===== src/rtl/instr_fetch_decode.sv =====
// Instruction fetch/decode front end: fetches one 16-bit word per request from a
// synchronous program memory, splits it into four nibble fields and holds them for the consumer.
module instr_fetch_decode #(
    parameter int DATA_SIZE = 16,
    parameter int ADDR_SIZE = 5
) (
    input  logic                 clk,
    input  logic                 rstn,
    input  logic                 en,
    output logic                 mem_rd,
    output logic [ADDR_SIZE-1:0] mem_addr,
    input  logic [DATA_SIZE-1:0] mem_rdata,
    input  logic                 jump,
    input  logic [ADDR_SIZE-1:0] jump_addr,
    output logic                 dec_valid,
    input  logic                 dec_ready,
    output logic [3:0]           op_code,
    output logic [3:0]           mem_op,
    output logic [3:0]           left_op,
    output logic [3:0]           right_op,
    output logic [ADDR_SIZE-1:0] pc_out,
    output logic                 wrap,
    output logic [1:0]           dbg_state
);

    // Handshake: the decoded word transfers on a cycle where dec_valid && dec_ready
    // and jump is low; dec_valid never drops without a transfer unless jump redirects.
    typedef enum logic [1:0] {
        ST_IDLE = 2'd0,
        ST_REQ  = 2'd1,
        ST_WAIT = 2'd2,
        ST_HOLD = 2'd3
    } state_t;

    state_t               state_q;
    logic [ADDR_SIZE-1:0] pc_q;
    logic [ADDR_SIZE-1:0] pc_d;
    logic [ADDR_SIZE-1:0] pc_out_q;
    logic [15:0]          word_q;
    logic                 mem_rd_q;
    logic                 dec_valid_q;
    logic                 wrap_q;
    logic                 discard_q;
    state_t               exit_state_d;

    always_comb begin
        pc_d         = pc_q + {{(ADDR_SIZE-1){1'b0}}, 1'b1};
        exit_state_d = en ? ST_REQ : ST_IDLE;
    end

    always_ff @(posedge clk or negedge rstn) begin
        if (!rstn) begin
            state_q     <= ST_IDLE;
            pc_q        <= '0;
            pc_out_q    <= '0;
            word_q      <= '0;
            mem_rd_q    <= 1'b0;
            dec_valid_q <= 1'b0;
            wrap_q      <= 1'b0;
            discard_q   <= 1'b0;
        end else begin
            wrap_q <= 1'b0;
            // A redirect always wins; the WAIT increment below only runs without one.
            if (jump) begin
                pc_q <= jump_addr;
            end
            case (state_q)
                ST_IDLE: begin
                    if (en) begin
                        state_q  <= ST_REQ;
                        mem_rd_q <= 1'b1;
                    end
                end
                ST_REQ: begin
                    state_q   <= ST_WAIT;
                    mem_rd_q  <= 1'b0;
                    discard_q <= jump;
                end
                ST_WAIT: begin
                    discard_q <= 1'b0;
                    // The returning word belongs to a stale pc if a jump hit REQ or WAIT.
                    if (jump || discard_q) begin
                        state_q  <= exit_state_d;
                        mem_rd_q <= en;
                    end else begin
                        word_q      <= mem_rdata[15:0];
                        pc_out_q    <= pc_q;
                        pc_q        <= pc_d;
                        wrap_q      <= (pc_q == '1);
                        dec_valid_q <= 1'b1;
                        state_q     <= ST_HOLD;
                    end
                end
                ST_HOLD: begin
                    if (jump || dec_ready) begin
                        dec_valid_q <= 1'b0;
                        state_q     <= exit_state_d;
                        mem_rd_q    <= en;
                    end
                end
                default: begin
                    state_q  <= ST_IDLE;
                    mem_rd_q <= 1'b0;
                end
            endcase
        end
    end

    assign mem_rd    = mem_rd_q;
    assign mem_addr  = pc_q;
    assign dec_valid = dec_valid_q;
    assign op_code   = word_q[15:12];
    assign mem_op    = word_q[11:8];
    assign left_op   = word_q[7:4];
    assign right_op  = word_q[3:0];
    assign pc_out    = pc_out_q;
    assign wrap      = wrap_q;
    assign dbg_state = state_q;

endmodule


===== config.mk =====
export PLATFORM = asap7
export DESIGN_NAME = instr_fetch_decode
export DESIGN_NICKNAME = d
export VERILOG_FILES = /design/src/rtl/instr_fetch_decode.sv
export SDC_FILE = /design/constraint.sdc
export NUM_CORES = 1
export LEC_CHECK = 0
export ABC_AREA = 1
export BUFFER_PORTS_ARGS = -buffer_cell BUFx4_ASAP7_75t_R
export CAP_MARGIN = 10
export CORE_AREA = 1 1 8.5 8.7
export CORNER = BC
export DETAILED_ROUTE_END_ITERATION = 16
export DIE_AREA = 0 0 9.5 9.7
export MAX_ROUTING_LAYER = M5
export PLACE_DENSITY = 0.69
export SLEW_MARGIN = 20
export SYNTH_ARGS = -nofsm -noshare
export SYNTH_HDL_FRONTEND = slang
export SYNTH_SLANG_ARGS = --single-unit

===== constraint.sdc =====
# times in ps, capacitances in fF
create_clock -name clk -period 170 [get_ports clk]
set_clock_uncertainty 5 [all_clocks]
set_input_delay 17 -clock clk [delete_from_list [all_inputs] [get_ports clk]]
set_output_delay 17 -clock clk [all_outputs]
set_load 1 [all_outputs]

Word level (Yosys, flattened, before mapping)
Cells that the tools add are included.
{"block": "totals", "mem_bits_ro": 0, "reg_bits": 32, "in_bits": 26, "out_inout_bits": 31, "ram_bits": 0, "mem_count": 0, "wordCells": 45, "latch_bits": 0}
{"block": "op_classes", "add_sub_neg": 1, "div": 0, "n_mul": 0, "reduce_logical": 9, "bitwise": 1, "n_mux": 18, "eq_ne": 8, "n_lt_le_gt_ge": 0, "shifts": 0}
{"operator": "$mux W5", "n": 3}
{"operator": "$mux W1", "n": 8}
{"operator": "$ne A2 B2 Y1 const B", "n": 4}
{"operator": "$pmux W2 S4", "n": 1}
{"operator": "$mux W2", "n": 3}
{"operator": "$reduce_and A3 Y1", "n": 2}
{"operator": "$add A5 B1 Y5 const B", "n": 1}
{"operator": "$eq A5 B5 Y1 const B", "n": 1}
{"operator": "$eq A2 B2 Y1 const B", "n": 2}
{"operator": "$pmux W1 S2", "n": 2}
{"operator": "$pmux W1 S4", "n": 1}
{"operator": "$reduce_and A2 Y1", "n": 2}
{"operator": "$reduce_bool A2 Y1", "n": 2}
{"operator": "$eq A2 B1 Y1 const B", "n": 1}
{"operator": "$logic_not A2 Y1", "n": 1}
{"operator": "$logic_or A1 B1 Y1", "n": 2}
{"operator": "$not A1 Y1", "n": 1}

Logic depth before layout (Yosys ltp)
Gate-level depths: netlist of the first run.
{"block": "depth", "word_depth": 3, "ltp_mapped": 8, "mapped_depth_nobuf": 7}

Least setup slack after synthesis of the first run
Ideal clock, no wire load.
{"block": "synth_path", "kind": "register to register", "from": "register state_q[0], in the netlist dbg_state[0]", "to": "register word_q[0]", "path_buffers": 2, "slack_ps": 10.4, "setup_ps": 14.6, "arrival_ps": 140.0, "t_required_ps": 150.4, "path_stages_with_launch": 7, "synth_period_minus_slack_ps": 159.6, "cell_sequence": "DFFASRHQNx1 -> NAND2x2 -> NOR2x2 -> BUFx6f -> BUFx12f -> NOR2x1 -> AO21x2"}
{"block": "synth_between", "elab_chain_cells": 2}
{"element": "start: declaration", "line": "35", "text": "state_t state_q;"}
{"element": "start signal: assignment", "line": "83", "text": "state_q <= exit_state_d;"}
{"element": "start signal: assignment", "line": "97", "text": "state_q <= exit_state_d;"}
{"element": "$eq A2 B2 Y1", "line": "67", "text": "case (state_q)"}
{"element": "$reduce_and A2 Y1 (no source line)"}
{"element": "end signal: assignment", "line": "86", "text": "word_q <= mem_rdata[15:0];"}
{"element": "end: declaration", "line": "39", "text": "logic [15:0] word_q;"}
Every way passes these cells.
A chain may end at the register's enable or synchronous reset.

Worst setup path after layout of the first run
{"block": "layout_path", "from": "register state_q[1], in the netlist dbg_state[1]", "to": "register word_q[1]"}
Same word-level chain as after synthesis.

==> metrics.yaml, run 1 <==
synth:
  ys_warn_count: 1
  synth_top_area_share_pct: 51.55
  syn-instance-count: 166
  synth_seq_cells: 32
  ys.flop_type: "DFFASRHQNx1"
  yosys-top-cells-count: "INVx1, DFFASRHQNx1, NOR2x1, AO21x1, NAND2x1"
  yosysSeqAreaShare_pct: 51.55
  synth_compound_area_share_pct: 16.29
  ys_types: 23
  synth.area.top_cells: "DFFASRHQNx1, NOR2x1, AO21x1"
  synth_area_leader_cell: "DFFASRHQNx1"
  synth-simple-area-share_pct: 19.89
  synthXorXnorAreaFrac_pct: 1.363
  synthAdderAreaFrac_pct: 0
  yosysMostFrequentCell: "INVx1"
  postSynthAreaPerCell_um2: 0.1418
  synth_comb_area_leader: "simple AND/OR/NAND/NOR gates"
  async_flop_share_pct: 100.0
  syn_area_um2: 23.53
clocking:
  clock-root-buffer: "BUFx2"
  clock_latency_ps: 36
  clk_pin_slew_worst_paths_ps: 21
  cts_buffer_depth: 2
  cts.sinks: 32
  htree_num_levels: 2
  cts_resized: 0
  cts_tree: "done"
  cts_buffers: 5
floorplanning:
  die_area_um2: 92.15
  core_um2: 56.34
  initial_utilization_pct: 41.77
  ios: 57
  die_w_um: 9.500
  die_h_um: 9.700
  fp-row-count: 28
layout:
  nets: 315
  antenna_cells: 0
  stdcell_area_um2: 34.93
  drive_above_1_share_pct: 40.34
  area_growth_pct: 48.45
  finish.utilization_pct: 62.01
worst_setup_path:
  path_max_fanout: 19
  crit_type: "reg -> reg"
  slowest_stage: "DFFASRHQNx1"
  required_ps: 189
  startpoint_type: "register"
  cp.arrival_ps: 185
  r2r_cells: 6
  endpoint_kind: "register"
  critPathMaxStageDelay_ps: 55
  crit_chain: "INVx5 -> NAND2x2 -> NOR2x2 -> BUFx6f -> NOR2x1 -> AO21x2"
global_route:
  grt_pass1_wl_um: 772
  grt_max_degree: 33
  gr-total-overflow: 0
  grt_pass1_vias: 1770
  grt_usage_pct: 8.567
timing:
  hold_viol: 0
  tns_ps: 0
  slew_violations: 0
  fmax_mhz: 6023
  min_period_ps: 166.0
  period_share_pct: 97.67
  setup_viol_count_final: 0
  slew_headroom_pct: 67.18
  worst_pin_slew_ps: 105.0
power:
  clkPwrFrac_pct: 11.3
  p_int_mw: 1.004
  seqPwrFrac_pct: 36.3
  design_power_total_mw: 1.532
  switching_share_pct: 34.45
  switching_power_uw: 527.6
  combPwrFrac_pct: 52.4
  p_leak_nw: 16.74
  peakVddDrop_mv: 5.828
  p_per_area_nw_per_um2: 43840
worst_hold_path:
  holdPathStages: 4
  hold_class: "in -> reg"
detailed_routing:
  ant_nets: 0
  wl_m4_um: 36
  drc: 0
  num_vias: 1731
  drt_iter0_drc: 48
  wl_per_cell_um: 1.329
  via_per_inst: 5.003
  wl_m3_um: 230
  routed_wl_um: 460
  dr.pass1.iters: 3
  drt-m2-wl_um: 156
place:
  place_hpwl_um: 343.8
  io_buffers: 56
  place.gp.congestion: 0.5234
  placedInstanceArea_um2: 32.12
run:
  cap_violations: 0
run_status:
  status: "finished clean"
## power groups by stage
stage	combinational (mW)	clock (mW)	sequential, mW
after global routing	0.843	0.186	0.564
after CTS	0.787	0.177	0.557
after floorplan	0.490	0	0.558
after global placement	0.767	0	0.563
final	0.802	0.173	0.556
after detailed placement	0.774	0	0.566
## cells by family after synthesis
logic type | after synthesis
other cells | 1
compound gates | 38
buf+inv | 42
simple gates | 51
flops | 32
xor+xnor | 2
## state kept, by name, indices dropped and copies added (netlist names)
signal / flops
word_q: 16
mem_addr: 5
pc_out: 5
dbg_state: 2
dec_valid: 1
discard_q: 1
mem_rd: 1
wrap: 1
## worst paths after layout
check / end / slack (ps) / start
max in group asynchronous: word_q[4]$_DFFE_PN0P_ / 120 / rstn
max: word_q[1]$_DFFE_PN0P_ / 4 / dbg_state[1]$_DFFE_PN0P_
min: mem_addr[4]$_DFF_PN0_ / 3 / jump_addr[4]
min in group asynchronous: mem_addr[0]$_DFF_PN0_ / 15 / rstn
min reg2reg: mem_rd$_DFFE_PN0P_ / 43 / mem_rd$_DFFE_PN0P_
max reg2reg: word_q[1]$_DFFE_PN0P_ / 4 / dbg_state[1]$_DFFE_PN0P_
## placed cells by master (no fill, tap or decap)
master and n:
BUFx2 33, BUFx8 1, DFFASRHQNx1 32, AO21x2 5, BUFx6f 3, NAND2x1 9, AND2x2 5, OAI21x1 6
BUFx4 56, AND3x1 1, OA21x2 1, NOR2x2 1, AO22x1 1, INVx5 1, AND4x2 1, BUFx3 7
NAND2x2 1, XOR2x2 2, AOI21x1 7, INVx1 34, TIEHIx1 32, NOR2x1 32, NAND3x1 1, AO21x1 18
## critical path: cells and delay by family (launching register included)
family | cells | cell delay [ps]
buffers and inverters | 2 | 34
DFF | 1 | 55
and+or+nand+nor | 3 | 41
AOI/OAI and AO/OA | 1 | 14
## metrics by stage
stage	std cells	hold WS, ps	setup slack, ps
6_report	346	2.536	3.962
3_5_place_dp	310	24.08	8.230
3_3_place_gp	310	24.39	10.52
4_1_cts	340	0.3355	2.240
2_1_floorplan	197	-4.904	10.40
5_1_grt	346	0.1799	-0.05586
## area by class of cell
class                      instances  area [um^2]
multi-input combinational         91        8.835
fill                             301        21.40
tap                               56        1.633
clock buffer                       8       0.6853
timing repair buffer              92        8.661
inverter                          35        1.589
sequential                        32        12.13
tie                               32        1.400
## per-layer routing
layer	global-route usage, %	up-vias	part of all wire [%]
M1	-	711	-
M2	12.42	900	34
M3	13.39	84	50
M4	2.568	36	7.8
M5	3.863	0	7.8
M6	-	0	0
M7	-	-	0
## timing repair
item                       4_1_cts  5_1_grt
setup endpoints to repair        0        2
hold endpoints to repair        52        4
hold buffers                    22        4
setup buffers                    0        2
Note: power is estimated with default switching activity, not from simulation.
==> run 2: changes to the inputs <==
==> constraint.sdc (replaced) <==
# times in ps, capacitances in fF
create_clock -name clk -period 165 [get_ports clk]
set_clock_uncertainty 5 [all_clocks]
set_input_delay 16.5 -clock clk [delete_from_list [all_inputs] [get_ports clk]]
set_output_delay 16.5 -clock clk [all_outputs]
set_load 1 [all_outputs]
==> run 2 against run 1 <==
Worst setup slack got worse by 0.37 ps. Clock power increased by 2%. Design area shrank 0.63%. Via count shrank 1.2%. Count of clock-buffer cells in the layout is the same. Combinational power increased by 1%. Wire length fell by 3.9%. Final cell count shrank 1.2%. Utilization is 0.39 points lower. Critical path type unchanged. Largest power group unchanged.
==> metrics.yaml, run 2 (synthesis results as in run 1) <==
run_status:
  status: "finished clean"
detailed_routing:
  drt_iter0_drc: 7
  ant_nets: 0
  via_per_inst: 5.000
  dr.pass1.iters: 3
  num_vias: 1710
  wl_per_cell_um: 1.292
  routed_wl_um: 442
  drc: 0
worst_hold_path:
  hold_class: "in -> reg"
clocking:
  cts.sinks: 32
  htree_num_levels: 2
  clock-root-buffer: "BUFx2"
  clock_latency_ps: 36
  cts_buffer_depth: 2
  cts_tree: "done"
  clk_pin_slew_worst_paths_ps: 21
  cts_buffers: 5
place:
  pre_cts_slack_ps: 5.145
  place.gp.congestion: 0.5262
  placedInstanceArea_um2: 32.18
  io_buffers: 56
  place_hpwl_um: 335.6
  place_inst: 310
global_route:
  grt_pass1_vias: 1739
  grt_max_degree: 33
  grt_pass1_wl_um: 766
  grt_usage_pct: 8.382
  gr-total-overflow: 0
worst_setup_path:
  critPathMaxStageDelay_ps: 56
  cp.arrival_ps: 181
  crit_type: "reg -> reg"
  slowest_stage: "DFFASRHQNx1"
  worst-path-buf-inv: 2
  endpoint_kind: "register"
  path_max_fanout: 15
  crit_chain: "INVx5 -> NAND2x2 -> NOR2x2 -> BUFx6f -> AND4x2"
  crit_family: "flip-flops"
  required_ps: 184
  startpoint_type: "register"
power:
  design_power_total_mw: 1.566
  p_per_area_nw_per_um2: 45120
  switching_share_pct: 34.53
  combPwrFrac_pct: 51.8
  seqPwrFrac_pct: 36.9
  p_leak_nw: 16.66
  peakVddDrop_mv: 7.542
  switching_power_uw: 540.8
  clkPwrFrac_pct: 11.3
  p_int_mw: 1.025
timing:
  rsz0062_at_grt: "no"
  fmax_mhz: 6195
  slew_violations: 0
  setup_slack_ps: 3.590
  slew_headroom_pct: 68.10
  holdWs_ps: 1.660
  period_share_pct: 97.82
  hold_viol: 0
  worst_pin_slew_ps: 102.1
  tns_ps: 0
  setup_viol_count_final: 0
  min_period_ps: 161.4
layout:
  seqCellArea_um2: 12.13
  nets: 311
  largest_reg_flops: 16
  area_growth_pct: 47.52
  layout_common_cells: "BUFx4, INVx1, DFFASRHQNx1, TIEHIx1, NOR2x1"
  stdcell_area_um2: 34.72
  antenna_cells: 0
  finish.utilization_pct: 61.62
  fill_cells: 316
  drive_above_1_share_pct: 40.21
  fin_cells: 342
  multi_input_area_um2: 8.894
  final_common_cell: "BUFx4"
  regMostFlops: "word_q"
floorplanning:
  die_h_um: 9.700
  die_w_um: 9.500
  die_area_um2: 92.15
  initial_utilization_pct: 41.77
  ios: 57
  core_um2: 56.34
  fp-row-count: 28
run:
  cap_violations: 0
==> run 2: final timing paths <==
kind                                          start               endpoint  slack (ps)  cells after the start
setup / recovery           dbg_state[1]$_DFFE_PN0P_         wrap$_DFF_PN0_           4                      5
min in group asynchronous                      rstn  dec_valid$_DFFE_PN0P_          18                      3
hold / removal                         jump_addr[2]  mem_addr[2]$_DFF_PN0_           2                      4
hold reg to reg                  mem_rd$_DFFE_PN0P_     mem_rd$_DFFE_PN0P_          42                      3
max in group asynchronous                      rstn  pc_out[1]$_DFFE_PN0P_         114                      3
setup reg to reg           dbg_state[1]$_DFFE_PN0P_         wrap$_DFF_PN0_           4                      5
==> run 2: cell type report <==
type                       instances  share of cell area (%)
multi-input combinational         91                   25.62
inverter                          35                   4.620
timing repair buffer              88                   24.11
sequential                        32                   34.94
tap                               56                   4.704
clock buffer                       8                   1.974
tie                               32                   4.032
==> run 2: worst reg2reg max path: stages, from the launching register on <==
cell and delay [ps]:
DFFASRHQNx1 56, INVx5 11, NAND2x2 8, NOR2x2 17, BUFx6f 23, AND4x2 29
==> run 2: routing by layer <==
| metal | track usage, % | part of all wire [%] | routed length [um] |
|---|---|---|---|
| M2 | 13.72 | 37 | 162 |
| M3 | 11.89 | 47 | 207 |
| M4 | 2.432 | 8.6 | 38 |
| M5 | 3.819 | 7.7 | 34 |
| M6 | - | 0 | 0 |
| M7 | - | 0 | 0 |
==> run 2: repair_timing <==
| action | in CTS | in global routing |
|---|---|---|
| setup buffers | 0 | 2 |
| hold buffers | 21 | 1 |
| setup endpoints to repair | 0 | 2 |
| endpoints found under the hold margin | 51 | 1 |
| gates resized for setup | 0 | 2 |
==> run 2: power groups by stage <==
stage,Sequential (mW),Combinational (mW),Clock (mW)
after CTS,0.579,0.803,0.182
after global placement,0.585,0.784,0
after global routing,0.587,0.856,0.187
after detailed placement,0.587,0.790,0
after floorplan,0.574,0.505,0
final,0.578,0.811,0.177
==> run 3: changes to the inputs <==
--- a/config.mk
+++ b/config.mk
@@ -8,10 +8,11 @@
 export ABC_AREA = 1
 export BUFFER_PORTS_ARGS = -buffer_cell BUFx4_ASAP7_75t_R
 export CAP_MARGIN = 10
-export CORE_AREA = 1 1 8.5 8.7
+export CORE_AREA = 1.2 1.2 8.7 8.9
 export CORNER = BC
 export DETAILED_ROUTE_END_ITERATION = 16
-export DIE_AREA = 0 0 9.5 9.7
+export DIE_AREA = 0 0 9.9 10.1
+export GPL_ROUTABILITY_DRIVEN = 0
 export MAX_ROUTING_LAYER = M5
 export PLACE_DENSITY = 0.69
 export SLEW_MARGIN = 20
==> run 3 against run 2 <==
Combinational power increased by 2%. Wire length up 0.90%. Critical endpoint is now word_q[14]$_DFFE_PN0P_. Design area is 0.17% higher. Largest cell class unchanged.
==> metrics.yaml, run 3 (synthesis results as in run 1) <==
run_status:
  status: "finished clean"
timing:
  setup_slack_ps: 3.207
  holdWs_ps: 1.816
  slew_headroom_pct: 67.70
  worst_pin_slew_ps: 103.4
  slew_violations: 0
  tns_ps: 0
  setup_viol_count_final: 0
  hold_viol: 0
  fmax_mhz: 6181
  rsz0062_at_grt: "yes"
  period_share_pct: 98.06
  min_period_ps: 161.8
clocking:
  htree_num_levels: 2
  clock_latency_ps: 37
  clock-root-buffer: "BUFx2"
  cts_buffer_depth: 2
  cts_tree: "done"
  cts_buffers: 5
  cts.sinks: 32
  clk_pin_slew_worst_paths_ps: 21
  cts_resized: 0
floorplanning:
  ios: 57
  initial_utilization_pct: 43.32
  core_um2: 54.33
  die_w_um: 9.900
  die_h_um: 10.10
  die_area_um2: 99.99
  fp-row-count: 27
place:
  placedInstanceArea_um2: 32.29
  place_inst: 310
  io_buffers: 56
  pre_cts_slack_ps: 8.969
  place_hpwl_um: 336.4
run:
  cap_violations: 0
detailed_routing:
  via_per_inst: 5.135
  ant_nets: 0
  wl_per_cell_um: 1.308
  drt_iter0_drc: 8
  routed_wl_um: 446
  dr.pass1.iters: 2
  num_vias: 1751
  drc: 0
global_route:
  grt_pass1_wl_um: 747
  grt_pass1_vias: 1661
  gr-total-overflow: 0
  grt_usage_pct: 7.609
  grt_max_degree: 33
worst_hold_path:
  hold_class: "in -> reg"
layout:
  drive_above_1_share_pct: 39.72
  regMostFlops: "word_q"
  area_growth_pct: 47.77
  largest_reg_flops: 16
  fin_cells: 341
  stdcell_area_um2: 34.77
  antenna_cells: 0
  nets: 313
  layout_common_cells: "BUFx4, INVx1, NOR2x1, DFFASRHQNx1, TIEHIx1"
  final_common_cell: "BUFx4"
worst_setup_path:
  required_ps: 183
  path_max_fanout: 21
  startpoint_type: "register"
  cp.arrival_ps: 180
  endpoint_kind: "register"
  crit_type: "reg -> reg"
power:
  p_leak_nw: 16.74
  peakVddDrop_mv: 7.286
  p_per_area_nw_per_um2: 45450
[run 3: metal layers]
layer  vias up  track usage, %  routed length (um)
M1         706               -                   -
M2         912           13.56                 195
M3         103           10.26                 186
M4          30           2.218                  37
M5           0           2.862                  26
M6           0               -                   0
M7           -               -                   0
[run 3: metrics by stage]
stage | total power, mW | util, %
2_1_floorplan | 1.079 | -
3_3_place_gp | 1.386 | 59.45
3_5_place_dp | 1.389 | 59.45
4_1_cts | 1.594 | 64.01
5_1_grt | 1.647 | 64.01
6_report | 1.581 | 64.01
[run 3: worst max-delay path, cell delays in order, from the launching register on]
cell and delay [ps]:
DFFASRHQNx1 49, BUFx3 20, NAND2x2 10, NOR2x2 13, BUFx6f 21, NOR2x1 11, AO21x1 13
[run 3: path summary, 6_finish.rpt]
check	from	end	slack, ps	cells after the start
setup / recovery	dbg_state[0]$_DFFE_PN0P_	word_q[14]$_DFFE_PN0P_	3	6
hold / removal	jump_addr[0]	mem_addr[0]$_DFF_PN0_	2	4
setup reg to reg	dbg_state[0]$_DFFE_PN0P_	word_q[14]$_DFFE_PN0P_	3	6
hold reg to reg	mem_rd$_DFFE_PN0P_	mem_rd$_DFFE_PN0P_	42	3
max in group asynchronous	rstn	word_q[6]$_DFFE_PN0P_	117	3
min in group asynchronous	rstn	word_q[4]$_DFFE_PN0P_	17	3
[run 3: area by class of cell]
| class | count | area (um^2) |
|---|---|---|
| inverters | 35 | 1.589 |
| well taps | 54 | 1.575 |
| multi-input cells | 91 | 8.835 |
| flip-flops and latches | 32 | 12.13 |
| tie cells | 32 | 1.400 |
| repair buffers | 90 | 8.529 |
| clock buffers | 7 | 0.7144 |
| fillers | 309 | 19.55 |
[run 3: repair_timing]
| item | 4_1_cts | 5_1_grt |
|---|---|---|
| endpoints found under the setup margin | 1 | 2 |
| endpoints found under the hold margin | 53 | 0 |
| hold buffers | 23 | 0 |
| setup buffers | 1 | 0 |
[run 3: where the power goes]
group / switching, mW / internal [mW] / leakage [nW] / total (mW)
combinational: 0.345 / 0.479 / 12.5 / 0.824
clock: 0.0926 / 0.0950 / 0.522 / 0.188
sequential: 0.0989 / 0.471 / 3.67 / 0.569
